===== config.mk =====
export PLATFORM = ihp-sg13g2
export DESIGN_NAME = mem_stage_flat
export DESIGN_NICKNAME = d
export VERILOG_FILES = /design/src/rtl/mem_stage_pkg.sv /design/src/rtl/mem_stage_if.sv /design/src/rtl/mem_align.sv /design/src/rtl/mem_stage.sv /design/src/flat_wrapper.sv
export SDC_FILE = /design/constraint.sdc
export NUM_CORES = 1
export LEC_CHECK = 0
export BUFFER_PORTS_ARGS = -buffer_cell sg13g2_buf_2
export CORE_ASPECT_RATIO = 1.2
export CORE_MARGIN = 22
export CORE_UTILIZATION = 44
export DETAILED_ROUTE_END_ITERATION = 8
export PLACE_DENSITY_LB_ADDON = 0.3
export SLEW_MARGIN = 20
export SYNTH_ARGS = -nofsm -noshare
export SYNTH_HDL_FRONTEND = slang
export SYNTH_SLANG_ARGS = --single-unit
export TNS_END_PERCENT = 1

===== constraint.sdc =====
create_clock -name clk -period 1 [get_ports clk]
set_input_delay 0.05 -clock clk [delete_from_list [all_inputs] [get_ports clk]]
set_output_delay 0.05 -clock clk [all_outputs]
set_load 0.01 [all_outputs]

===== src/rtl/mem_stage_pkg.sv =====
// Shared encodings for the memory-access stage: MEMop values, FSM states and
// the control bundle latched for the duration of a bus access.
package mem_stage_pkg;

    typedef enum logic [1:0] {
        MEM_NONE  = 2'b00,
        MEM_LOAD  = 2'b01,
        MEM_STORE = 2'b10,
        MEM_RSVD  = 2'b11
    } memop_e;

    typedef enum logic {
        ST_IDLE = 1'b0,
        ST_WAIT = 1'b1
    } state_e;

    typedef struct packed {
        logic       is_load;
        logic       reg_we;
        logic [2:0] rd;
        logic       byte_acc;
        logic       sext;
        logic       kill;
    } meta_t;

    localparam logic [1:0] BE_WORD = 2'b11;

    function automatic logic is_mem_op(memop_e op);
        return (op == MEM_LOAD) || (op == MEM_STORE);
    endfunction

endpackage


===== src/rtl/mem_stage_if.sv =====
// Signal bundle between execute, data memory and write-back around mem_stage.
// master = the stage itself, slave = the surrounding pipeline/bus.
interface mem_stage_if #(
    parameter int CPU_WIDTH = 16
);
    logic                 in_valid;
    logic                 in_ready;
    logic                 flush;
    logic [CPU_WIDTH-1:0] ALUout;
    logic [CPU_WIDTH-1:0] st_data;
    logic [1:0]           MEMop;
    logic                 mem_byte;
    logic                 mem_sext;
    logic [2:0]           rd_idx;
    logic                 reg_we;

    logic                 dm_req;
    logic                 dm_we;
    logic [CPU_WIDTH-1:0] dm_addr;
    logic [CPU_WIDTH-1:0] dm_wdata;
    logic [1:0]           dm_be;
    logic                 dm_ack;
    logic [CPU_WIDTH-1:0] dm_rdata;

    logic                 wb_valid;
    logic                 wb_we;
    logic [2:0]           wb_rd;
    logic [CPU_WIDTH-1:0] wb_data;
    logic                 stall;
    logic                 err;

    modport master (
        input  in_valid, flush, ALUout, st_data, MEMop, mem_byte, mem_sext, rd_idx, reg_we,
        input  dm_ack, dm_rdata,
        output in_ready, dm_req, dm_we, dm_addr, dm_wdata, dm_be,
        output wb_valid, wb_we, wb_rd, wb_data, stall, err
    );

    modport slave (
        output in_valid, flush, ALUout, st_data, MEMop, mem_byte, mem_sext, rd_idx, reg_we,
        output dm_ack, dm_rdata,
        input  in_ready, dm_req, dm_we, dm_addr, dm_wdata, dm_be,
        input  wb_valid, wb_we, wb_rd, wb_data, stall, err
    );

endinterface


===== src/rtl/mem_align.sv =====
// Byte-lane steering for stores and lane extract/extend for loads (MEM_BYTE_EN).
// Latency: combinational. Backpressure: none.
// Without MEM_BYTE_EN every access is a full word with both lanes enabled.
module mem_align
    import mem_stage_pkg::*;
#(
    parameter int CPU_WIDTH = 16
) (
    input  logic                 st_addr0,
    input  logic                 st_byte,
    input  logic [CPU_WIDTH-1:0] st_data,
    output logic [1:0]           st_be,
    output logic [CPU_WIDTH-1:0] st_wdata,
    input  logic                 ld_addr0,
    input  logic                 ld_byte,
    input  logic                 ld_sext,
    input  logic [CPU_WIDTH-1:0] rdata,
    output logic [CPU_WIDTH-1:0] ld_data
);

`ifdef MEM_BYTE_EN
    logic [7:0] lane;

    always_comb begin
        st_be    = BE_WORD;
        st_wdata = st_data;
        if (st_byte) begin
            st_be    = st_addr0 ? 2'b10 : 2'b01;
            // both lanes carry the byte so the slave only needs dm_be
            st_wdata = CPU_WIDTH'({st_data[7:0], st_data[7:0]});
        end
    end

    always_comb begin
        lane    = ld_addr0 ? rdata[15:8] : rdata[7:0];
        ld_data = rdata;
        if (ld_byte) begin
            ld_data = ld_sext ? {{(CPU_WIDTH-8){lane[7]}}, lane}
                              : {{(CPU_WIDTH-8){1'b0}}, lane};
        end
    end
`else
    wire unused_byte_ctl = ^{st_addr0, st_byte, ld_addr0, ld_byte, ld_sext};

    assign st_be    = BE_WORD;
    assign st_wdata = st_data;
    assign ld_data  = rdata;
`endif

endmodule


===== src/rtl/mem_stage.sv =====
// Memory-access stage: passes ALU results through, runs dm_req/dm_ack for loads/stores (MEM_BYTE_EN adds byte access).
// Latency: 1 cycle for non-memory ops; ack in bus cycle k gives wb_valid at k+1; timeout aborts after TIMEOUT_CYC.
// Backpressure: in_ready low (stall high) for the whole outstanding access.
module mem_stage
    import mem_stage_pkg::*;
#(
    parameter int CPU_WIDTH   = 16,
    parameter int TIMEOUT_CYC = 15
) (
    input  logic        clk,
    input  logic        rst,
    mem_stage_if.master bus
);

    localparam int               CNT_W    = (TIMEOUT_CYC > 1) ? $clog2(TIMEOUT_CYC) : 1;
    localparam logic [CNT_W-1:0] CNT_LAST = CNT_W'(TIMEOUT_CYC - 1);

    memop_e               op;
    state_e               state;
    logic [CNT_W-1:0]     cnt;
    meta_t                meta;
    logic [1:0]           st_be;
    logic [CPU_WIDTH-1:0] st_wdata;
    logic [CPU_WIDTH-1:0] ld_data;
    logic                 kill_now;

    assign op        = memop_e'(bus.MEMop);
    assign bus.stall = ~bus.in_ready;
    // a flush in the completion cycle still counts against the outstanding access
    assign kill_now  = meta.kill | bus.flush;

    mem_align #(.CPU_WIDTH(CPU_WIDTH)) u_align (
        .st_addr0 (bus.ALUout[0]),
        .st_byte  (bus.mem_byte),
        .st_data  (bus.st_data),
        .st_be    (st_be),
        .st_wdata (st_wdata),
        .ld_addr0 (bus.dm_addr[0]),
        .ld_byte  (meta.byte_acc),
        .ld_sext  (meta.sext),
        .rdata    (bus.dm_rdata),
        .ld_data  (ld_data)
    );

    always_ff @(posedge clk) begin
        if (rst) begin
            state        <= ST_IDLE;
            cnt          <= '0;
            meta         <= '0;
            bus.in_ready <= 1'b1;
            bus.dm_req   <= 1'b0;
            bus.dm_we    <= 1'b0;
            bus.dm_addr  <= '0;
            bus.dm_wdata <= '0;
            bus.dm_be    <= '0;
            bus.wb_valid <= 1'b0;
            bus.wb_we    <= 1'b0;
            bus.wb_rd    <= '0;
            bus.wb_data  <= '0;
            bus.err      <= 1'b0;
        end else begin
            bus.wb_valid <= 1'b0;
            bus.err      <= 1'b0;
            if (state == ST_IDLE) begin
                if (bus.in_valid && !bus.flush) begin
                    if (is_mem_op(op)) begin
                        state        <= ST_WAIT;
                        cnt          <= '0;
                        bus.in_ready <= 1'b0;
                        bus.dm_req   <= 1'b1;
                        bus.dm_we    <= (op == MEM_STORE);
                        bus.dm_addr  <= bus.ALUout;
                        bus.dm_wdata <= st_wdata;
                        bus.dm_be    <= st_be;
                        meta         <= '{is_load:  (op == MEM_LOAD),
                                          reg_we:   bus.reg_we,
                                          rd:       bus.rd_idx,
                                          byte_acc: bus.mem_byte,
                                          sext:     bus.mem_sext,
                                          kill:     1'b0};
                    end else begin
                        bus.wb_valid <= 1'b1;
                        bus.wb_we    <= bus.reg_we;
                        bus.wb_rd    <= bus.rd_idx;
                        bus.wb_data  <= bus.ALUout;
                    end
                end
            end else begin
                if (bus.flush) begin
                    meta.kill <= 1'b1;
                end
                // ack takes priority over a timeout landing in the same cycle
                if (bus.dm_ack) begin
                    state        <= ST_IDLE;
                    cnt          <= '0;
                    bus.in_ready <= 1'b1;
                    bus.dm_req   <= 1'b0;
                    bus.wb_valid <= 1'b1;
                    bus.wb_we    <= meta.is_load & meta.reg_we & ~kill_now;
                    bus.wb_rd    <= meta.rd;
                    bus.wb_data  <= meta.is_load ? ld_data : '0;
                end else if (cnt == CNT_LAST) begin
                    state        <= ST_IDLE;
                    cnt          <= '0;
                    bus.in_ready <= 1'b1;
                    bus.dm_req   <= 1'b0;
                    bus.err      <= 1'b1;
                    bus.wb_valid <= 1'b1;
                    bus.wb_we    <= 1'b0;
                    bus.wb_rd    <= meta.rd;
                    bus.wb_data  <= '0;
                end else begin
                    cnt <= cnt + 1'b1;
                end
            end
        end
    end

endmodule

===== src/flat_wrapper.sv =====
// flat-port wrapper written by rule: the top's interface ports become plain ports
module mem_stage_flat import mem_stage_pkg::*;
#(
    parameter int CPU_WIDTH   = 16,
    parameter int TIMEOUT_CYC = 15
)
  (clk, rst, bus_in_valid, bus_flush, bus_ALUout, bus_st_data, bus_MEMop, bus_mem_byte, bus_mem_sext, bus_rd_idx, bus_reg_we, bus_dm_ack, bus_dm_rdata, bus_in_ready, bus_dm_req, bus_dm_we, bus_dm_addr, bus_dm_wdata, bus_dm_be, bus_wb_valid, bus_wb_we, bus_wb_rd, bus_wb_data, bus_stall, bus_err);
  mem_stage_if #(.CPU_WIDTH(CPU_WIDTH)) bus_i ();
  input  logic clk;
  input  logic rst;
  input wire logic [$bits(bus_i.in_valid)-1:0] bus_in_valid;
  input wire logic [$bits(bus_i.flush)-1:0] bus_flush;
  input wire logic [$bits(bus_i.ALUout)-1:0] bus_ALUout;
  input wire logic [$bits(bus_i.st_data)-1:0] bus_st_data;
  input wire logic [$bits(bus_i.MEMop)-1:0] bus_MEMop;
  input wire logic [$bits(bus_i.mem_byte)-1:0] bus_mem_byte;
  input wire logic [$bits(bus_i.mem_sext)-1:0] bus_mem_sext;
  input wire logic [$bits(bus_i.rd_idx)-1:0] bus_rd_idx;
  input wire logic [$bits(bus_i.reg_we)-1:0] bus_reg_we;
  input wire logic [$bits(bus_i.dm_ack)-1:0] bus_dm_ack;
  input wire logic [$bits(bus_i.dm_rdata)-1:0] bus_dm_rdata;
  output wire logic [$bits(bus_i.in_ready)-1:0] bus_in_ready;
  output wire logic [$bits(bus_i.dm_req)-1:0] bus_dm_req;
  output wire logic [$bits(bus_i.dm_we)-1:0] bus_dm_we;
  output wire logic [$bits(bus_i.dm_addr)-1:0] bus_dm_addr;
  output wire logic [$bits(bus_i.dm_wdata)-1:0] bus_dm_wdata;
  output wire logic [$bits(bus_i.dm_be)-1:0] bus_dm_be;
  output wire logic [$bits(bus_i.wb_valid)-1:0] bus_wb_valid;
  output wire logic [$bits(bus_i.wb_we)-1:0] bus_wb_we;
  output wire logic [$bits(bus_i.wb_rd)-1:0] bus_wb_rd;
  output wire logic [$bits(bus_i.wb_data)-1:0] bus_wb_data;
  output wire logic [$bits(bus_i.stall)-1:0] bus_stall;
  output wire logic [$bits(bus_i.err)-1:0] bus_err;
  assign bus_i.in_valid = bus_in_valid;
  assign bus_i.flush = bus_flush;
  assign bus_i.ALUout = bus_ALUout;
  assign bus_i.st_data = bus_st_data;
  assign bus_i.MEMop = bus_MEMop;
  assign bus_i.mem_byte = bus_mem_byte;
  assign bus_i.mem_sext = bus_mem_sext;
  assign bus_i.rd_idx = bus_rd_idx;
  assign bus_i.reg_we = bus_reg_we;
  assign bus_i.dm_ack = bus_dm_ack;
  assign bus_i.dm_rdata = bus_dm_rdata;
  assign bus_in_ready = bus_i.in_ready;
  assign bus_dm_req = bus_i.dm_req;
  assign bus_dm_we = bus_i.dm_we;
  assign bus_dm_addr = bus_i.dm_addr;
  assign bus_dm_wdata = bus_i.dm_wdata;
  assign bus_dm_be = bus_i.dm_be;
  assign bus_wb_valid = bus_i.wb_valid;
  assign bus_wb_we = bus_i.wb_we;
  assign bus_wb_rd = bus_i.wb_rd;
  assign bus_wb_data = bus_i.wb_data;
  assign bus_stall = bus_i.stall;
  assign bus_err = bus_i.err;
  mem_stage #(.CPU_WIDTH(CPU_WIDTH), .TIMEOUT_CYC(TIMEOUT_CYC)) u_core (.clk(clk), .rst(rst), .bus(bus_i));
endmodule

==> metrics, run 1 <==
status complete, but fails checks; failing checks fanout limit; Die ar. 26490 sq um; filler cell count 705; GPL Wtd Cong 0.5655; root buffer cell buf_4; max-fanout violation count 1; endpoint class of the critical path flip-flop; Hold Vio Cnt, Final 0; count of nets after finishing 692; Rows 34; worst-path fanout max 8; CTS tree built; # diodes 0; HP Start bus_dm_rdata[7]; flops & latches, synth 69; Final Skew 0.003073 ns; DRT Pass-1 Iters 4; worst path arrival time 1.19 ns; fmax 1.017 GHz; Iter 0 DRT Violations 157; Boundary Pins 121; first-pass GRT wire length 22530 um; Avg Cell Area, Syn 16.96 sq um; critical path launch point type input pin; DR vias/cell 4.980; DP HPWL 11190 um; H-tree depth 4; Yosys Warn Count 1; clk buf depth 2; R2R Path End u_core.bus.dm_wdata[15]; vias in the first global route 3227; Core Area 13880 sq um; most frequent cells in the layout 128 x buf_2, 77 x nand2_1, 69 x tiehi, 68 x dfrbpq_1, 65 x a21oi_1; post-route setup slack 0.01659 ns; hold worst-path end u_core.bus.wb_data[7]; antenna violations before repair 0; detailed-route via count 3187; fin cells 640; Pwr Total 6.638 mW; critical path class in2reg; crit share post-route 98.34%; Placed Cells 570; Hold Crit Class in2reg; CTS Buf Count 17; Tapcells 0; Die Span Y 173.9 um; RSZ-0062 raised after global routing true; mapped cell area 6191 sq um; setup TNS 0 ns; post-DR wirelength/cell 23.00 um; Mapped Cells 365; Crit path required time 1.21 ns; Storage cell area 3382 sq um; Slew Limit Fails 0; post-synthesis sequential area ratio 54.60%; worst skew pair latency 0.33 ns; Power Density 727.9 nW/um^2; Worst-Margin Slew 0.1908 ns; drc violations 0; gr ovfl total 0; clk sink count 69; Critical R2R Launch u_core.state; layout cell share with drive strength beyond 1 26.09%; R2R Setup Slk 0.03 ns; Final setup viols 0; P&R area growth vs syn 47.30%; Clock Pin Slew Worst Setup and Hold Paths 0.03 ns; post-CTS setup buffer count 0; Leakage 360.4 nW; pre-CTS setup slack -0.01341 ns; ANT nets after route 0; maxcap violations 0; drt total wl 14720 um; most common cell after layout, fill and taps aside buf_2; IO buf count 118; Initial Util 44.60%; synth unique cells 31; Worst slew margin 92.39%; reg2reg path depth 6; largest net degree at the start of global routing 17; worst vdd ir 0.009906 V; cell depth of the worst hold path 4; Multi-input gate area 2462 sq um; Final Critical Period 0.9834 ns; Die W 152.3 um; GRT Total Usage 7.683%
[through the flow]
step                      cell area, sq um  utilization (%)  hold slack, ns
after floorplan                       6684                -          0.1558
after global placement                7920            57.06          0.2200
after detailed placement              7920            57.06          0.2232
after CTS                             9063            65.29        0.002804
after global routing                  9119            65.70        0.005449
final                                 9119            65.70         0.02011
[critical path, cell delays in order]
cell           delay, ns
dlygate4sd3_1       0.37
buf_2               0.11
nor2b_2             0.12
nand3b_1            0.15
buf_2               0.15
buf_4               0.11
a22oi_1             0.09
nor2_1              0.05
[layout make-up]
type | instances | area share, %
clock inverter | 11 | 0.6566
sequential | 69 | 37.09
clock buffer | 17 | 4.298
multi-input combinational | 260 | 27.00
tie | 69 | 5.491
timing repair buffer | 210 | 25.23
inverter | 4 | 0.2388
[how the worst max path moves through the flow]
stage	startpoint	endpoint	slack, ns
2_1_floorplan	u_core.cnt[1]	u_core.bus.wb_data[0]	0.03
3_3_place_gp	bus_MEMop[0]	u_core.bus.dm_addr[9]	0.03
3_5_place_dp	u_core.state	u_core.bus.dm_wdata[7]	-0.01
4_1_cts	u_core.cnt[2]	u_core.bus.wb_data[6]	0.02
5_1_grt	u_core.state	u_core.meta[4]	-0.04
6_report	bus_flush	u_core.meta[0]	0.02
[cell usage after synthesis]
library cell	count	area, sq um
a21o_1	1	12.70
nor2b_1	21	190.5
nand2b_1	21	190.5
and3_1	1	12.70
o21ai_1	9	81.65
mux2_1	20	362.9
or2_1	3	27.22
nor3_2	1	16.33
xor2_1	1	14.52
buf_4	1	14.52
buf_16	2	90.72
inv_1	4	21.77
nor2b_2	1	12.70
a21oi_1	65	589.7
a221oi_1	1	14.52
nor2_1	6	43.55
nand2_1	77	558.8
a21oi_2	2	29.03
nor3_1	3	27.22
and2_1	1	9.072
nand2b_2	1	14.52
buf_2	7	63.50
xnor2_1	1	14.52
nor4_1	1	10.89
a22oi_1	1	10.85
nand4_1	1	10.89
nand3b_1	4	50.80
dfrbpq_1	69	3380
nand3_1	17	154.2
tiehi	1	7.258
buf_1	21	152.4
[registers in the layout, summed over array words and instances (netlist names), 3 cells and up]
register / flops
u_core.bus.dm_addr: 16
u_core.bus.dm_wdata: 16
u_core.bus.wb_data: 16
u_core.bus.wb_rd: 3
u_core.cnt: 4
u_core.meta: 6
[power by group]
group          switching [mW]  internal (mW)
logic                   0.316          0.388
clock network           0.781           1.24
registers              0.0360           3.88
[layer usage]
metal	global-route usage [%]	up-vias	wire length, um
Metal1	-	1750	-
Metal2	21.35	1397	8886
Metal3	10.70	38	5642
Metal4	0	2	172
Metal5	0	-	16
[logic make-up after synthesis]
family                 after synthesis  share of synthesized area, %
buffers and inverters               35                         5.539
AO/OA/AOI/OAI                       79                         11.93
flip-flops                          69                         54.60
AND/OR/NAND/NOR                    159                         21.48
other                                1                        0.1172
multiplexers                        20                         5.862
XOR/XNOR                             2                        0.4689
[repair_timing]
item	4_1_cts	5_1_grt
pin swaps	0	2
resized for setup	6	10
hold buffers	41	1
endpoints found under the hold margin	42	1
setup endpoints to repair	26	41
Power figures use the tool's default switching activity.
==> run 2: changes to the inputs <==
CAP_MARGIN = 20   (was unset)
MAX_ROUTING_LAYER = Metal4   (was unset)
==> metrics, run 2 (synthesis results as in run 1) <==
largest net degree at the start of global routing 17; DR vias/cell 4.997; DRT Pass-1 Iters 4; status complete, but fails checks; drt total wl 14680 um; clk sink count 69; gr ovfl total 0; first-pass GRT wire length 22600 um; vias in the first global route 3261; fin util 65.73%; layout cell share with drive strength beyond 1 26.21%; Initial Util 44.60%; Core Area 13880 sq um; IO buf count 118; Clock Pin Slew Worst Setup and Hold Paths 0.03 ns; worst-path fanout max 8; P&R area growth vs syn 47.36%; max-fanout violation count 1; Die ar. 26490 sq um; post-route setup slack 0.02309 ns; DP HPWL 11190 um; endpoint class of the critical path flip-flop; drc violations 0; ANT nets after route 0; worst skew pair latency 0.33 ns; H-tree depth 4; Die Span Y 173.9 um; failing checks fanout limit; worst path arrival time 1.17 ns; Die W 152.3 um; Tapcells 0; Final Skew 0.002641 ns; CTS tree built; Pwr Total 6.638 mW; root buffer cell buf_4; critical path launch point type input pin; Worst-Margin Slew 0.1953 ns; RSZ-0062 raised after global routing true; maxcap violations 0; Final setup viols 0; Rows 34; post-DR wirelength/cell 22.90 um; antenna violations before repair 0; setup TNS 0 ns; Leakage 360.0 nW; Power Density 727.6 nW/um^2; most frequent cells in the layout 128 x buf_2, 77 x nand2_1, 69 x tiehi, 68 x dfrbpq_1, 64 x a21oi_1; worst vdd ir 0.009908 V; clk buf depth 2; Final Critical Period 0.9769 ns; GRT Total Usage 10.69%; GPL Wtd Cong 0.7063; # diodes 0; critical path class in2reg; Hold Crit Class in2reg; most common cell after layout, fill and taps aside buf_2; pre-CTS setup slack -0.01341 ns; Hold Vio Cnt, Final 0; count of nets after finishing 693; crit share post-route 97.69%; Slew Limit Fails 0; Crit path required time 1.20 ns; fmax 1.024 GHz; Iter 0 DRT Violations 157; CTS Buf Count 17; filler cell count 706; Boundary Pins 121; detailed-route via count 3203; Largest regs u_core.bus.dm_addr x16, u_core.bus.dm_wdata x16, u_core.bus.wb_data x16; Worst slew margin 92.21%
==> run 2: cell count changes in the layout (fill, tap and decap cells not counted), sizes merged <==
cell and delta:
buf +1
==> run 2: what timing repair did <==
action	CTS	global route
hold buffers	41	1
setup endpoints to repair	26	40
pin swaps	0	2
hold endpoints to repair	42	1
setup buffers	0	1
gates resized for setup	6	10
==> run 2: through the flow <==
step	std cells	cell area (sq um)	hold WS, ns
final	641	9123	0.02238
after global routing	641	9123	0.0001457
after CTS	639	9063	0.002804
after detailed placement	570	7920	0.2232
after global placement	570	7920	0.2200
after floorplan	433	6684	0.1558
==> run 2: critical path: stages <==
cell           delay [ns]
dlygate4sd3_1        0.37
buf_2                0.11
nand2b_1             0.12
nor3_2               0.15
buf_2                0.13
buf_8                0.09
nand2_1              0.07
a21oi_1              0.09
==> run 2: worst paths after layout <==
kind	to	startpoint	cells after the start	slack (ns)
min reg2reg	u_core.meta[7]	u_core.meta[7]	2	0.29
max	u_core.bus.dm_wdata[13]	bus_flush	8	0.02
min	u_core.bus.wb_data[8]	bus_dm_rdata[8]	4	0.02
max reg2reg	u_core.bus.wb_data[15]	u_core.cnt[2]	5	0.04
==> run 2: layout make-up <==
| class | instances | area [sq um] | area share (%) |
|---|---|---|---|
| Clock inverter | 11 | 59.88 | 0.6563 |
| Clock buffer | 17 | 391.9 | 4.296 |
| Timing Repair Buffer | 211 | 2299 | 25.20 |
| Tie cell | 69 | 500.8 | 5.489 |
| Inverter | 4 | 21.77 | 0.2387 |
| Multi-Input combinational cell | 260 | 2468 | 27.05 |
| Sequential cell | 69 | 3382 | 37.07 |
==> run 2: where the power goes <==
group	switching (mW)	internal (mW)
Combinational	0.316	0.386
Clock	0.784	1.24
Sequential	0.0359	3.88
==> run 2: per-layer routing <==
metal / vias up / routed length [um] / GRT usage, %
Metal3: 49 / 5618 / 10.74
Metal1: 1750 / - / -
Metal2: 1404 / 8877 / 21.32
Metal5: - / 0 / -
Metal4: 0 / 186 / 0
==> run 3: changes to the inputs <==
HOLD_SLACK_MARGIN = 0.03   (was unset)
SETUP_SLACK_MARGIN = 0.1   (was unset)
clock period = 0.9 ns   (was 1 ns; I/O delays follow)
==> metrics, run 3 (synthesis results as in run 1) <==
status complete, but fails checks; failing checks fanout limit, setup timing; fmax 1.059 GHz; pre-CTS setup slack -0.05778 ns; Die ar. 26490 sq um; DP HPWL 11720 um; first-pass GRT wire length 24750 um; # diodes 0; layout cell share with drive strength beyond 1 29.81%; worst-path fanout max 8; drc violations 0; worst vdd ir 0.007343 V; cell area after layout 9881 sq um; cell depth of the worst hold path 4; Worst-Margin Slew 0.1927 ns; vias in the first global route 3571; post-route setup slack -0.04410 ns; Pwr Total 7.528 mW; Largest regs u_core.bus.dm_addr x16, u_core.bus.dm_wdata x16, u_core.bus.wb_data x16; Cell Area, Placed 8210 sq um; Die Span Y 173.9 um; Initial Util 44.60%; Die W 152.3 um; detailed-route via count 3425; DR vias/cell 5.104; GRT Total Usage 11.60%; ANT nets after route 0; Hold Crit Class in2reg; filler cell count 621; critical path launch point type flip-flop; H-tree depth 4; DRT Pass-1 Iters 4; most common cell after layout, fill and taps aside buf_2; Placed Cells 584; Iter 0 DRT Violations 207; CTS Buf Count 17; Final Critical Period 0.9441 ns; Rows 34; root buffer cell buf_4; critical path class reg2reg; worst path arrival time 1.16 ns; Final setup viols 18; GPL Wtd Cong 0.6847; Core Area 13880 sq um; P&R area growth vs syn 59.61%; Slew Limit Fails 0; crit share post-route 104.9%; Crit path required time 1.12 ns; Clock Pin Slew Worst Setup and Hold Paths 0.03 ns; worst skew pair latency 0.33 ns; max-fanout violation count 1; Tapcells 0; R2R Setup Slk -0.04 ns; Final Skew 0.002361 ns; largest net degree at the start of global routing 17; Hold Vio Cnt, Final 0; Boundary Pins 121; maxcap violations 0; CTS tree built; gr ovfl total 0; reg2reg path depth 5; IO buf count 118; fin util 71.19%; antenna violations before repair 0; fin cells 671; endpoint class of the critical path flip-flop; Power Density 761.9 nW/um^2; Leakage 338.6 nW; post-DR wirelength/cell 23.79 um; clk sink count 69; drt total wl 15970 um; clk buf depth 2; count of nets after finishing 723; most frequent cells in the layout 128 x buf_2, 69 x tiehi, 67 x nand2_1, 66 x dfrbpq_1, 58 x dlygate4sd3_1; RSZ-0062 raised after global routing true; Worst slew margin 92.32%
run 3: cell count changes in the layout (fill, tap and decap cells not counted), sizes merged:
cell         change
dlygate4sd3     +16
buf             +14
run 3: final timing paths:
check	from	to
worst min register to register	u_core.meta[7]	u_core.meta[7]
worst max register to register	u_core.cnt[3]	u_core.bus.wb_data[4]
worst max-delay path	u_core.cnt[3]	u_core.bus.wb_data[4]
worst min-delay path	bus_dm_ack	u_core.bus.err
run 3: metal layers:
layer | part of all wire (%) | GRT usage (%) | up-vias | wire length, um
Metal5 | 0 | - | - | 0
Metal4 | 1.9 | 0 | 0 | 308
Metal3 | 39 | 11.32 | 66 | 6158
Metal2 | 59 | 23.57 | 1553 | 9498
Metal1 | - | - | 1806 | -
run 3: repair_timing:
action	4_1_cts	5_1_grt
endpoints found under the setup margin	65	68
pin swaps	4	13
gates resized for setup	10	30
hold buffers	58	0
hold endpoints to repair	64	0
setup buffers	0	1
run 3: area by class of cell:
| cell class | instances | area (sq um) | area share [%] |
|---|---|---|---|
| Clock buffer | 17 | 391.9 | 3.966 |
| Tie cell | 69 | 500.8 | 5.068 |
| Sequential cell | 69 | 3386 | 34.26 |
| Timing Repair Buffer | 241 | 2961 | 29.97 |
| Inverter | 4 | 21.77 | 0.2203 |
| Clock inverter | 11 | 59.88 | 0.6059 |
| Multi-Input combinational cell | 260 | 2560 | 25.91 |
run 3: critical path, cell delays in order (launching register included):
cell and delay, ns:
dfrbpq_1 0.18, and3_1 0.14, a21oi_2 0.09, or2_2 0.18, buf_8 0.10, mux2_1 0.13
run 3: per-stage QoR:
stage / hold WS, ns / TNS [ns]
6_report: 0.05719 / -0.6160
5_1_grt: 0.06966 / -2.182
4_1_cts: 0.02748 / -0.7087
3_5_place_dp: 0.2203 / -0.7590
3_3_place_gp: 0.2138 / -0.1560
2_1_floorplan: 0.1508 / -0.5975
run 3: power breakdown:
group / internal (mW) / switching [mW]
Combinational: 0.539 / 0.386
Sequential: 4.31 / 0.0423
Clock: 1.38 / 0.875
